`src/rtl/csa_pipe_adder.sv`:
```
// Pipelined carry-select adder/subtractor with valid/ready flow control.
// Optional two's-complement overflow output when CSA_PIPE_OVF_EN is defined.
module csa_pipe_adder #(
   parameter int unsigned WIDTH = 16,
   parameter int unsigned BLK   = 4,
   parameter int unsigned BPS   = 1
) (
   input  logic             clk,
   input  logic             rst_n,
   input  logic             in_valid,
   output logic             in_ready,
   input  logic [WIDTH-1:0] A,
   input  logic [WIDTH-1:0] B,
   input  logic             Cin,
   input  logic             sub,
   output logic             out_valid,
   input  logic             out_ready,
`ifdef CSA_PIPE_OVF_EN
   output logic             ovf,
`endif
   output logic [WIDTH-1:0] S,
   output logic             Cout
);

   localparam int unsigned NBLK = WIDTH / BLK;
   localparam int unsigned LAT  = (NBLK + BPS - 1) / BPS;

   logic [LAT-1:0] vld;
   logic [LAT-1:0] rdy;

   // A stage can load if any stage at or after it is empty, or the consumer pops.
   always_comb begin
      logic all_full;
      all_full = 1'b1;
      rdy      = '0;
      for (int k = LAT - 1; k >= 0; k--) begin
         all_full = all_full & vld[k];
         rdy[k]   = out_ready | ~all_full;
      end
   end

   assign in_ready = rdy[0];

   for (genvar k = 0; k < LAT; k++) begin : g_stage
      localparam int unsigned Lo = k * BPS;
      localparam int unsigned Hi = ((k + 1) * BPS < NBLK) ? (k + 1) * BPS : NBLK;

      logic             v_in;
      logic [WIDTH-1:0] a_in, b_in, s_in, s_d;
      logic             c_in, c_d;
      logic             vld_q;
      logic [WIDTH-1:0] s_q;
      logic             c_q;

      if (k == 0) begin : g_first
         assign v_in = in_valid;
         assign a_in = A;
         assign b_in = B ^ {WIDTH{sub}};
         assign c_in = sub | Cin;
         assign s_in = '0;
      end else begin : g_next
         assign v_in = g_stage[k-1].vld_q;
         assign a_in = g_stage[k-1].g_ab.a_q;
         assign b_in = g_stage[k-1].g_ab.b_q;
         assign c_in = g_stage[k-1].c_q;
         assign s_in = g_stage[k-1].s_q;
      end

      // Each block forms both carry hypotheses, then the incoming carry selects.
      always_comb begin
         logic [BLK:0] r0, r1;
         logic         c;
         s_d = s_in;
         c   = c_in;
         r0  = '0;
         r1  = '0;
         for (int unsigned j = Lo; j < Hi; j++) begin
            r0 = {1'b0, a_in[j*BLK +: BLK]} + {1'b0, b_in[j*BLK +: BLK]};
            r1 = {1'b0, a_in[j*BLK +: BLK]} + {1'b0, b_in[j*BLK +: BLK]} + (BLK+1)'(1);
            s_d[j*BLK +: BLK] = c ? r1[BLK-1:0] : r0[BLK-1:0];
            c = c ? r1[BLK] : r0[BLK];
         end
         c_d = c;
      end

      always_ff @(posedge clk or negedge rst_n) begin
         if (!rst_n) begin
            vld_q <= 1'b0;
            s_q   <= '0;
            c_q   <= 1'b0;
         end else if (rdy[k]) begin
            vld_q <= v_in;
            if (v_in) begin
               s_q <= s_d;
               c_q <= c_d;
            end
         end
      end

      assign vld[k] = vld_q;

      if (k < LAT - 1) begin : g_ab
         logic [WIDTH-1:0] a_q, b_q;
         always_ff @(posedge clk or negedge rst_n) begin
            if (!rst_n) begin
               a_q <= '0;
               b_q <= '0;
            end else if (rdy[k] && v_in) begin
               a_q <= a_in;
               b_q <= b_in;
            end
         end
      end

`ifdef CSA_PIPE_OVF_EN
      if (k == LAT - 1) begin : g_ovf
         logic ovf_q;
         // Carry into the MSB is recovered from the MSB sum bit and its operands.
         always_ff @(posedge clk or negedge rst_n) begin
            if (!rst_n) begin
               ovf_q <= 1'b0;
            end else if (rdy[k] && v_in) begin
               ovf_q <= a_in[WIDTH-1] ^ b_in[WIDTH-1] ^ s_d[WIDTH-1] ^ c_d;
            end
         end
      end
`endif
   end

   assign out_valid = g_stage[LAT-1].vld_q;
   assign S         = g_stage[LAT-1].s_q;
   assign Cout      = g_stage[LAT-1].c_q;
`ifdef CSA_PIPE_OVF_EN
   assign ovf       = g_stage[LAT-1].g_ovf.ovf_q;
`endif

endmodule

```
`config.mk`:
```
export PLATFORM = ihp-sg13g2
export DESIGN_NAME = csa_pipe_adder
export DESIGN_NICKNAME = d
export VERILOG_FILES = /design/src/rtl/csa_pipe_adder.sv
export SDC_FILE = /design/constraint.sdc
export NUM_CORES = 1
export LEC_CHECK = 0
export ABC_AREA = 0
export BUFFER_PORTS_ARGS = -buffer_cell sg13g2_buf_4
export CELL_PAD_IN_SITES_DETAIL_PLACEMENT = 0
export CELL_PAD_IN_SITES_GLOBAL_PLACEMENT = 1
export CORE_MARGIN = 25
export CORE_UTILIZATION = 52
export DETAILED_ROUTE_END_ITERATION = 16
export PLACE_DENSITY = 0.93
export SYNTH_ARGS = -nofsm -noshare
export SYNTH_HDL_FRONTEND = slang
export SYNTH_SLANG_ARGS = --single-unit
```
`constraint.sdc`:
```
create_clock -name clk -period 2.8 [get_ports clk]
set_clock_uncertainty 0.05 [all_clocks]
set_input_delay 0.56 -clock clk [delete_from_list [all_inputs] [get_ports clk]]
set_output_delay 0.56 -clock clk [all_outputs]
set_load 0.01 [all_outputs]
```
# Yosys cells after proc, flatten, opt, wreduce, memory -nomap -nowiden
# Cells that the tools add are included.
[totals]
reg_bits = 144
in_bits = 38
out_inout_bits = 19
word_cells = 54
[classes]
add_sub_neg = 8
muxes = 8
n_bitwise = 13
reduce_logical = 7
[op_table]
columns = ["cell", "count"]
rows = [
  ["$add A4 B4 Y5", 4],
  ["$add A5 B1 Y5 const B", 4],
  ["$mux W4", 4],
  ["$xor A16 B16 Y16", 1],
  ["$reduce_and A2 Y1", 4],
  ["$or A1 B1 Y1", 5],
  ["$mux W1", 4],
  ["$not A1 Y1", 4],
  ["$and A1 B1 Y1", 3],
  ["$logic_and A1 B1 Y1", 3],
]

# Depth between registers and ports, before layout
# Gate-level depths: netlist of the first run.
[logic_depth]
word_depth = 6
depth_mapped = 9
ltp_nobuf = 7

# Least setup slack after synthesis of the first run
# No wires, ideal clock.
[synth_path]
path_type = "in2reg"
startpoint = "input port B[0]"
endpoint = "register g_stage[0].s_q[3]"
setup_ns = 0.120
arrival_time_ns = 1.371
t_required_ns = 2.630
setup_slack_ns = 1.259
cell_stages = 9
n_path_buf = 2
path_cell_list = "buf_8 -> nor2b_2 -> a22oi_1 -> o21ai_1 -> buf_4 -> and2_1 -> o21ai_1 -> nor4_1 -> nand3b_1"
[synth_between]
elab_chain_cells = 4
[synth_rtl]
columns = ["item", "line_no", "text"]
rows = [
  ["from (decl)", "13", "input logic [WIDTH-1:0] B,"],
  ["$xor A16 B16 Y16 (*)", "58", "assign b_in = B ^ {WIDTH{sub}};"],
  ["$add A4 B4 Y5 (*)", "78, 79", ""],
  ["$add A5 B1 Y5", "79", "r1 = {1'b0, a_in[j*BLK +: BLK]} + {1'b0, b_in[j*BLK +: BLK]} + (BLK+1)'(1);"],
  ["$mux W4 (*)", "80", "s_d[j*BLK +: BLK] = c ? r1[BLK-1:0] : r0[BLK-1:0];"],
  ["to (signal assigned)", "89", "s_q <= '0;"],
  ["to (signal assigned)", "94", "s_q <= s_d;"],
  ["to (decl)", "52", "logic [WIDTH-1:0] s_q;"],
]
# Every way passes the cells marked *; elsewhere a longest branch is shown, timed or not.
# A chain may end at the register's enable or synchronous reset.

# Worst setup path in the final report of the first run
[layout_path]
startpoint = "input port out_ready"
endpoint = "output port in_ready"
[layout_between]
elab_chain_cells = 1
[layout_rtl]
columns = ["item", "line_no", "text"]
rows = [
  ["from (decl)", "17", "input logic out_ready,"],
  ["$or A1 B1 Y1", "38", "rdy[k] = out_ready | ~all_full;"],
  ["to (decl)", "11", "output logic in_ready,"],
]
# No other way between the ends.

==> impl_metrics.json, run 1 <==
{
  "slew_headroom_pct": 86.6,
  "report.final.hold_viol_count": 0,
  "clkLatencyLatePin_ns": 0.33,
  "tritoncts": "done",
  "critPathTopFamily": "simple AND/OR/NAND/NOR gates",
  "fmax_ghz": 0.599,
  "synth.area.top_cells": "dfrbpq_1 55%, mux2_1 13%, xnor2_1 5.6%",
  "yosys.area.top_type": "dfrbpq_1",
  "drt_drc_violations_left": 0,
  "pins_over_their_fanout_limit": 1,
  "post_cts_setup_repair_bufs": 0,
  "number_of_top_level_design_ports": 57,
  "critical-path-max-stage-delay_ns": 0.16,
  "totalNegativeSetupSlack_ns": 0,
  "worst_r2r_startpoint": "out_valid",
  "drive_above_1_share_pct": 15.7,
  "vias_in_the_first_global_route": 3099,
  "r2r_cells": 7,
  "violations_in_the_final_reports": "max-fanout violations",
  "postCtsHoldBufs": 0,
  "wl_um": 11700,
  "num-nets-final": 543,
  "final_max_slew_viol_count": 0,
  "worst_hold_path_cell_count": 2,
  "ys_types": 30,
  "rr_endpoint": "g_stage[0].g_ab.a_q[8]",
  "leakage_nw": 461,
  "synth.yosys.warnings": 1,
  "tapcell.inserted": 0,
  "floorplan.die.width_um": 178,
  "min_period_over_period_pct": 59.7,
  "antenna_violations_before_repair": 0,
  "via_count": 2933,
  "end_kind": "output pin",
  "synthDominantCellAreaShare_pct": 55.4,
  "io_buffer_count": 56,
  "htree_levels": 4,
  "dpl.cell_count": 486,
  "final-setup-viol-count": 0,
  "avgViaCountPerCell": 5.83,
  "syn-cell-area_sq_mm": 0.00850,
  "final_cells": 503,
  "syn_nets": 458,
  "grt_max_degree": 17,
  "cts_root_buf": "buf_4",
  "global_route_wire_length_before_repair_um": 18900,
  "hold_path.class": "flop to flop",
  "crit_required_ns": 2.19,
  "finalCriticalPeriod_ns": 1.67,
  "multiInputGateArea_sq_mm": 0.00340,
  "fp.dieArea_sq_mm": 0.0316,
  "rrSetupSlack_ns": 1.33,
  "post_drt_wl_per_cell_um": 23.3,
  "finalWeightedCongestion": 0.494,
  "crit_path_cell_trace": "buf_4, nor2b_2, and3_1, nand2_1, buf_4",
  "firstDrtPassIters": 4,
  "clockBufferDepth": 2,
  "syn-instance-count": 420,
  "worst_ep_arrival_time_ns": 1.06,
  "run_status": "finished with violations",
  "mostFrequentLayoutCell": "dfrbpq_1",
  "max-cap-violations": 0,
  "drt.antenna.violating_nets": 0,
  "critPathKind": "input pin to output pin",
  "num_rows": 33,
  "flow.area_growth_from_synthesis_pct": 13.3,
  "worst_path_most_repeated_cell": "buf_4",
  "drt-initial-drc-count": 164,
  "worst-path-max-fanout": 4,
  "cp-start-kind": "input pin",
  "antenna_cells": 0,
  "post_synthesis_sequential_element_count": 96,
  "grt_ovf": 0,
  "timing.critical_path.to": "in_ready",
  "critical_path.startpoint": "out_ready",
  "initial_core_util_pct": 53.5,
  "ir_drop_mv": 2.96,
  "regArea_sq_mm": 0.00470,
  "cp_max_delay_cell": "and3_1",
  "timing_worst_slew_pin_value_ns": 0.335,
  "hpwlAfterDp_um": 9580,
  "dieHeight_um": 178,
  "mostFrequentLayoutCells": "96 x dfrbpq_1, 59 x mux2_1, 57 x buf_4",
  "critical_path_buf_inv_count": 2,
  "clock_sinks": 96,
  "tritoncts_buffer_count": 17,
  "core_area_sq_mm": 0.0159,
  "powerDensity_mw_per_mm2": 440,
  "per_instance_average_area_after_synthesis_sq_um": 20.2,
  "cp_num_cells": 5,
  "cts_repair_resize_count": 0,
  "synth_sequential_area_ratio_pct": 55.4,
  "num-fill-cells": 774,
  "grt_util_all_layers_pct": 5.27,
  "grt_setup_unrepaired": "false",
  "clk_pin_slew_worst_paths_ns": 0.03
}
-- worst register-to-register path: stages, from the launching register on --
cell	delay, ns
dfrbpq_1	0.19
nor2b_2	0.13
and3_1	0.16
nand2_1	0.11
nand2_2	0.12
buf_1	0.18
buf_1	0.21
mux2_1	0.20
-- cell type report --
class,instances,share of cell area (%)
clock buffer,17,4.07
inverter,10,0.565
multi-input combinational,288,35.3
timing repair buffer,92,11.2
sequential,96,48.8
-- logic make-up (layout without fill, tap and decap cells) --
family | count (synthesis) | in the layout | share of synthesized area, %
AND/OR/NAND/NOR | 103 | 103 | 10.4
flip-flops | 96 | 96 | 55.4
AO/OA/AOI/OAI | 77 | 77 | 8.67
multiplexers | 59 | 59 | 12.6
XOR/XNOR | 49 | 49 | 8.37
buffers and inverters | 36 | 119 | 4.59
-- power by group --
| part | total, mW | switching (mW) | internal (mW) |
|---|---|---|---|
| registers | 2.64 | 0.196 | 2.45 |
| logic | 0.863 | 0.346 | 0.518 |
| clock network | 0.736 | 0.305 | 0.430 |
| total | 4.24 | 0.846 | 3.39 |
-- through the flow --
stage                     area, sq um  total power, mW  hold slack [ns]  setup slack (ns)  util [%]
after floorplan                  8500             3.22            0.212              1.26         -
after detailed placement         9240             3.54            0.227             0.850      58.2
after global routing             9630             4.46            0.250              1.06      60.7
after global placement           9240             3.51            0.222             0.925      58.2
final                            9630             4.24            0.232              1.13      60.7
after CTS                        9630             4.28            0.236              1.12      60.7
-- state kept, by name, summed over array words and instances (netlist names) --
register	flops
S	16
g_stage.c_q	3
g_stage.vld_q	3
g_stage.g_ab.b_q	24
g_stage.s_q	24
Cout	1
g_stage.g_ab.a_q	24
out_valid	1
-- routing by layer --
metal / share of wire, % / track usage, % / wire length, um / vias to the layer above
Metal1: - / - / - / 1668
Metal2: 51 / 12.5 / 6010 / 1233
Metal3: 47 / 8.97 / 5500 / 32
Metal4: 1.6 / 0 / 189 / 0
Metal5: 0 / 0 / 0 / -
-- worst min path at each step --
| stage | slack (ns) | from | endpoint |
|---|---|---|---|
| finish | 0.23 | g_stage[0].g_ab.b_q[10] | g_stage[0].g_ab.b_q[10] |
| global route | 0.25 | g_stage[0].s_q[1] | g_stage[0].s_q[1] |
| CTS | 0.24 | g_stage[0].g_ab.b_q[10] | g_stage[0].g_ab.b_q[10] |
| detailed placement | 0.23 | g_stage[2].s_q[11] | g_stage[2].s_q[11] |
| global placement | 0.22 | g_stage[0].g_ab.b_q[10] | g_stage[0].g_ab.b_q[10] |
| floorplan | 0.21 | g_stage[0].g_ab.b_q[10] | g_stage[0].g_ab.b_q[10] |
-- synth_stat cells --
cell and number:
nor3_1 7, a21oi_1 16, xnor2_1 33, or2_1 5
and3_1 3, dfrbpq_1 96, buf_4 9, nand3_1 5
o21ai_1 50, xor2_1 16, nand2b_2 1, nor4_1 1
and2_1 6, buf_8 4, buf_2 9, nor2b_2 2
or3_1 3, nand2_1 39, nand3b_1 1, buf_1 4
a221oi_1 2, nor2_1 14, a22oi_1 3, nand2_2 1
mux2_1 59, inv_1 10, nor2b_1 5, nand2b_1 8
a21o_1 6, nand4_1 2
No activity file was read; power rests on OpenSTA's default activity.
==> inputs of run 2 (changes only) <==
--- a/config.mk
+++ b/config.mk
@@ -10,9 +10,9 @@
 export CELL_PAD_IN_SITES_DETAIL_PLACEMENT = 0
 export CELL_PAD_IN_SITES_GLOBAL_PLACEMENT = 1
 export CORE_MARGIN = 25
-export CORE_UTILIZATION = 52
+export CORE_UTILIZATION = 48
 export DETAILED_ROUTE_END_ITERATION = 16
-export PLACE_DENSITY = 0.93
+export PLACE_DENSITY = 0.87
 export SYNTH_ARGS = -nofsm -noshare
 export SYNTH_HDL_FRONTEND = slang
 export SYNTH_SLANG_ARGS = --single-unit
==> constraint.sdc (replaced) <==
create_clock -name clk -period 1.55 [get_ports clk]
set_clock_uncertainty 0.05 [all_clocks]
set_input_delay 0.31 -clock clk [delete_from_list [all_inputs] [get_ports clk]]
set_output_delay 0.31 -clock clk [all_outputs]
set_load 0.01 [all_outputs]
==> run 2 against run 1 <==
Against the previous run:
- the run still ends with max-fanout violations unresolved
- sequential share of layout area is 0.56 points lower
- combinational power is 88% higher
- clock-buffer cell count unchanged
- non-clock buffer count is 8 higher
- highest routed layer unchanged
- via count rose by 6.1%
- power grew 82%
- sequential power up 81%
- cell area is 1.1% higher
- final cell count up 1.6%
==> impl_metrics.json, run 2 (synthesized netlist as in run 1, its figures left out) <==
{
  "run_status": "finished with violations",
  "violations_in_the_final_reports": "max-fanout violations",
  "drt-initial-drc-count": 155,
  "clk_pin_slew_worst_paths_ns": 0.03,
  "tritoncts_buffer_count": 17,
  "grt_setup_unrepaired": "false",
  "report.final.hold_viol_count": 0,
  "hpwlAfterDp_um": 10400,
  "slew_headroom_pct": 89.7,
  "mostFrequentLayoutCells": "96 x dfrbpq_1, 59 x mux2_1, 57 x buf_4",
  "final_max_slew_viol_count": 0,
  "clock_sinks": 96,
  "post_drt_wl_per_cell_um": 25.4,
  "core_area_sq_mm": 0.0170,
  "crit_required_ns": 1.19,
  "netSwitchingPower_mw": 1.57,
  "cts_repair_resize_count": 0,
  "critical_path.startpoint": "out_valid",
  "power.sequential.fraction_pct": 61.8,
  "leakage_nw": 526,
  "wl_metal4_um": 103,
  "drt_drc_violations_left": 0,
  "worst_hold_startpoint": "in_valid",
  "via_count": 3113,
  "cp-start-kind": "flop",
  "powerDensity_mw_per_mm2": 793,
  "critPathKind": "flop to output pin",
  "cts_root_buf": "buf_4",
  "end_kind": "output pin",
  "fp.dieArea_sq_mm": 0.0335,
  "number_of_top_level_design_ports": 57,
  "drive_above_1_share_pct": 18.0,
  "worst_ep_arrival_time_ns": 1.02,
  "clockBufferDepth": 2,
  "dieHeight_um": 183,
  "finalCriticalPeriod_ns": 1.38,
  "flow.area_growth_from_synthesis_pct": 14.7,
  "grt_util_all_layers_pct": 5.47,
  "tapcell.inserted": 0,
  "metal2Wirelength_um": 7160,
  "pins_over_their_fanout_limit": 1,
  "worst-path-max-fanout": 4,
  "hold_path.class": "input pin to flop",
  "num-nets-final": 551,
  "min_period_over_period_pct": 89.1,
  "drt.antenna.violating_nets": 0,
  "vias_in_the_first_global_route": 3377,
  "antenna_violations_before_repair": 0,
  "power_frac_comb_pct": 20.9,
  "amount_of_wire_on_metal3_after_detailed_routing_um": 5740,
  "global_route_wire_length_before_repair_um": 21100,
  "antenna_cells": 0,
  "fmax_ghz": 0.724,
  "grt_max_degree": 17,
  "totalPowerFinal_mw": 7.73,
  "avgViaCountPerCell": 6.09,
  "clkLatencyLatePin_ns": 0.33,
  "topRoutingLayerUsed": "Metal4",
  "timing_worst_slew_pin_value_ns": 0.258,
  "top_regs": "g_stage.g_ab.a_q: 24 flops, g_stage.g_ab.b_q: 24 flops, g_stage.s_q: 24 flops",
  "netSwitchingFraction_pct": 20.4,
  "tritoncts": "done",
  "floorplan.die.width_um": 183,
  "wl_um": 13000,
  "num_rows": 34,
  "ir_drop_mv": 4.93,
  "post_cts_setup_repair_bufs": 0,
  "mostFrequentLayoutCell": "dfrbpq_1",
  "postCtsHoldBufs": 0,
  "grt_ovf": 0,
  "initial_core_util_pct": 49.9,
  "pwr-share-clk_pct": 17.3,
  "worst_r2r_startpoint": "out_valid",
  "final-setup-viol-count": 0,
  "power_report.internal_total_mw": 6.15,
  "finalWeightedCongestion": 0.494,
  "io_buffer_count": 56,
  "totalNegativeSetupSlack_ns": 0,
  "finalCoreUtilization_pct": 57.2,
  "firstDrtPassIters": 4,
  "htree_levels": 4,
  "max-cap-violations": 0
}
run 2: cell types whose count changed in the layout (fill, tap and decap cells not counted), sizes merged:
cell	change
buf	+8
run 2: area by class of cell:
type	count	area [sq um]
fillers	868	7290
multi-input cells	288	3400
clock buffers	17	392
flip-flops and latches	96	4700
inverters	10	54.4
repair buffers	100	1190
run 2: worst paths after layout:
path                                     endpoint  slack [ns]  cells past startpoint
min in group asynchronous  g_stage[0].g_ab.a_q[5]        0.14                      1
max in group asynchronous       g_stage[2].s_q[7]        0.86                      3
min                              g_stage[0].vld_q        0.10                      2
max reg2reg                g_stage[0].g_ab.a_q[9]        0.26                      6
min reg2reg                     g_stage[2].s_q[9]        0.23                      2
max                                      in_ready        0.17                      4
run 2: metal layers:
metal | track usage (%) | up-vias
Metal5 | 0 | -
Metal3 | 8.58 | 36
Metal1 | - | 1687
Metal2 | 13.9 | 1390
Metal4 | 0 | 0
run 2: through the flow:
step | cells | hold WS [ns] | cell area (sq um) | setup slack (ns)
after CTS | 511 | 0.0892 | 9740 | 0.134
after floorplan | 420 | 0.212 | 8500 | 0.259
final | 511 | 0.100 | 9740 | 0.168
after detailed placement | 494 | 0.226 | 9350 | 0.0514
after global placement | 494 | 0.220 | 9350 | 0.0970
after global routing | 511 | 0.0800 | 9740 | 0.0581
run 2: power groups by stage:
stage	combinational, mW	clock (mW)	sequential, mW
2_1_floorplan	1.09	0	4.73
3_3_place_gp	1.58	0	4.80
3_5_place_dp	1.64	0	4.82
4_1_cts	1.65	1.36	4.79
5_1_grt	1.79	1.45	4.86
6_report	1.62	1.33	4.77
run 2: critical path, stage by stage, from the launching register on:
cell      delay, ns
dfrbpq_1       0.19
nor2b_2        0.13
and3_1         0.16
nand2_1        0.11
buf_4          0.11
==> inputs of run 3 (changes only) <==
--- a/config.mk
+++ b/config.mk
@@ -9,7 +9,7 @@
 export BUFFER_PORTS_ARGS = -buffer_cell sg13g2_buf_4
 export CELL_PAD_IN_SITES_DETAIL_PLACEMENT = 0
 export CELL_PAD_IN_SITES_GLOBAL_PLACEMENT = 1
-export CORE_MARGIN = 25
+export CORE_MARGIN = 20
 export CORE_UTILIZATION = 48
 export DETAILED_ROUTE_END_ITERATION = 16
 export PLACE_DENSITY = 0.87
==> run 3 against run 2 <==
Against the previous run:
- the run still ends with max-fanout violations unresolved
- critical path depth stayed put
- cell area is 0.91% higher
- final cell count is 0.98% higher
- sequential power hardly changed
- sequential share of layout area is 0.44 points lower
- routed wire length is 4.9% lower
- via count is 0.32% lower
- first-iteration DRC count is 12% lower
- maximum frequency is 2.2% lower
- clock-buffer cell count stayed put
- setup slack worse by 0.031 ns
- largest power group unchanged
==> impl_metrics.json, run 3 (synthesized netlist as in run 1, its figures left out) <==
{
  "fp.dieArea_sq_mm": 0.0299,
  "htree_levels": 4,
  "num-nets-final": 556,
  "tapcell.inserted": 0,
  "number_of_top_level_design_ports": 57,
  "hpwlAfterDp_um": 9870,
  "grt_ovf": 0,
  "num_rows": 34,
  "worst_slack_ns": 0.137,
  "report.final.hold_viol_count": 0,
  "worst-path-max-fanout": 4,
  "run_status": "finished with violations",
  "pins_over_their_fanout_limit": 1,
  "max-cap-violations": 0,
  "tritoncts": "done",
  "hold_path.class": "input pin to flop",
  "powerDensity_mw_per_mm2": 786,
  "mostFrequentLayoutCells": "96 x dfrbpq_1, 59 x mux2_1, 59 x buf_4",
  "avgViaCountPerCell": 6.01,
  "cts_root_buf": "buf_4",
  "end_kind": "output pin",
  "floorplan.die.width_um": 173,
  "totalNegativeSetupSlack_ns": 0,
  "final_max_slew_viol_count": 0,
  "firstDrtPassIters": 4,
  "leakage_nw": 525,
  "io_buffer_count": 56,
  "min_period_over_period_pct": 91.2,
  "totalPowerFinal_mw": 7.73,
  "finalWeightedCongestion": 0.511,
  "global_route_wire_length_before_repair_um": 20300,
  "place_ws_ns": 0.0879,
  "cts_repair_resize_count": 0,
  "wl_um": 12400,
  "dieHeight_um": 173,
  "clock_sinks": 96,
  "drive_above_1_share_pct": 17.6,
  "via_count": 3103,
  "drt_drc_violations_left": 0,
  "drt.antenna.violating_nets": 0,
  "violations_in_the_final_reports": "max-fanout violations",
  "post_drt_wl_per_cell_um": 24.0,
  "mostFrequentLayoutCell": "dfrbpq_1",
  "top_regs": "g_stage.g_ab.a_q: 24 flops, g_stage.g_ab.b_q: 24 flops, g_stage.s_q: 24 flops",
  "tritoncts_buffer_count": 17,
  "finalCriticalPeriod_ns": 1.41,
  "clockBufferDepth": 2,
  "ir_drop_mv": 3.99,
  "antenna_violations_before_repair": 0,
  "timing_worst_slew_pin_value_ns": 0.282,
  "final-setup-viol-count": 0,
  "grt_max_degree": 17,
  "flow.area_growth_from_synthesis_pct": 15.7,
  "grt_setup_unrepaired": "false",
  "worst_ep_arrival_time_ns": 1.05,
  "initial_core_util_pct": 49.9,
  "clkLatencyLatePin_ns": 0.33,
  "post_cts_setup_repair_bufs": 0,
  "vias_in_the_first_global_route": 3307,
  "antenna_cells": 0,
  "cp-start-kind": "flop",
  "fmax_ghz": 0.708,
  "critPathKind": "flop to output pin",
  "clk_pin_slew_worst_paths_ns": 0.03,
  "core_area_sq_mm": 0.0170,
  "slew_headroom_pct": 88.7,
  "crit_required_ns": 1.19,
  "drt-initial-drc-count": 137,
  "grt_util_all_layers_pct": 5.81,
  "postCtsHoldBufs": 0
}
[run 3: critical path: stages (launching register included)]
cell and delay [ns]:
dfrbpq_1 0.18, nor2b_2 0.14, and3_1 0.17, nand2_1 0.12
buf_4 0.11
[run 3: power breakdown]
part           internal, mW  switching, mW  total (mW)
clock network         0.777          0.556        1.33
logic                 0.974          0.643        1.62
registers              4.42          0.356        4.77
total                  6.17           1.55        7.73
[run 3: cell type report]
type,instances,area (sq um)
Inverter,10,54.4
Timing Repair Buffer,105,1280
Sequential cell,96,4700
Clock buffer,17,392
Multi-Input combinational cell,288,3400
Fill cell,854,7200
[run 3: final timing paths]
kind | depth (start not counted) | slack (ns) | from | end
setup / recovery | 4 | 0.14 | out_valid | in_ready
hold / removal | 2 | 0.09 | in_valid | g_stage[0].vld_q
setup reg to reg | 6 | 0.27 | out_valid | g_stage[0].g_ab.a_q[13]
hold reg to reg | 2 | 0.23 | g_stage[2].s_q[11] | g_stage[2].s_q[11]
max in group asynchronous | 3 | 0.83 | rst_n | g_stage[2].s_q[9]
min in group asynchronous | 2 | 0.26 | rst_n | g_stage[0].g_ab.b_q[8]
[run 3: stage by stage]
| stage | cells | hold WS (ns) | utilization (%) | cell area [sq um] |
|---|---|---|---|---|
| 5_1_grt | 516 | 0.0724 | 57.7 | 9830 |
| 3_3_place_gp | 499 | 0.219 | 55.4 | 9440 |
| 6_report | 516 | 0.0923 | 57.7 | 9830 |
| 4_1_cts | 516 | 0.0789 | 57.7 | 9830 |
| 3_5_place_dp | 499 | 0.226 | 55.4 | 9440 |
| 2_1_floorplan | 420 | 0.212 | - | 8500 |
[run 3: metal layers]
metal / share of wire [%] / up-vias / wire length, um / track usage (%)
Metal1: - / 1699 / - / -
Metal2: 53 / 1369 / 6500 / 14.1
Metal3: 46 / 35 / 5710 / 9.63
Metal4: 1.4 / 0 / 168 / 0
Metal5: 0 / - / 0 / 0
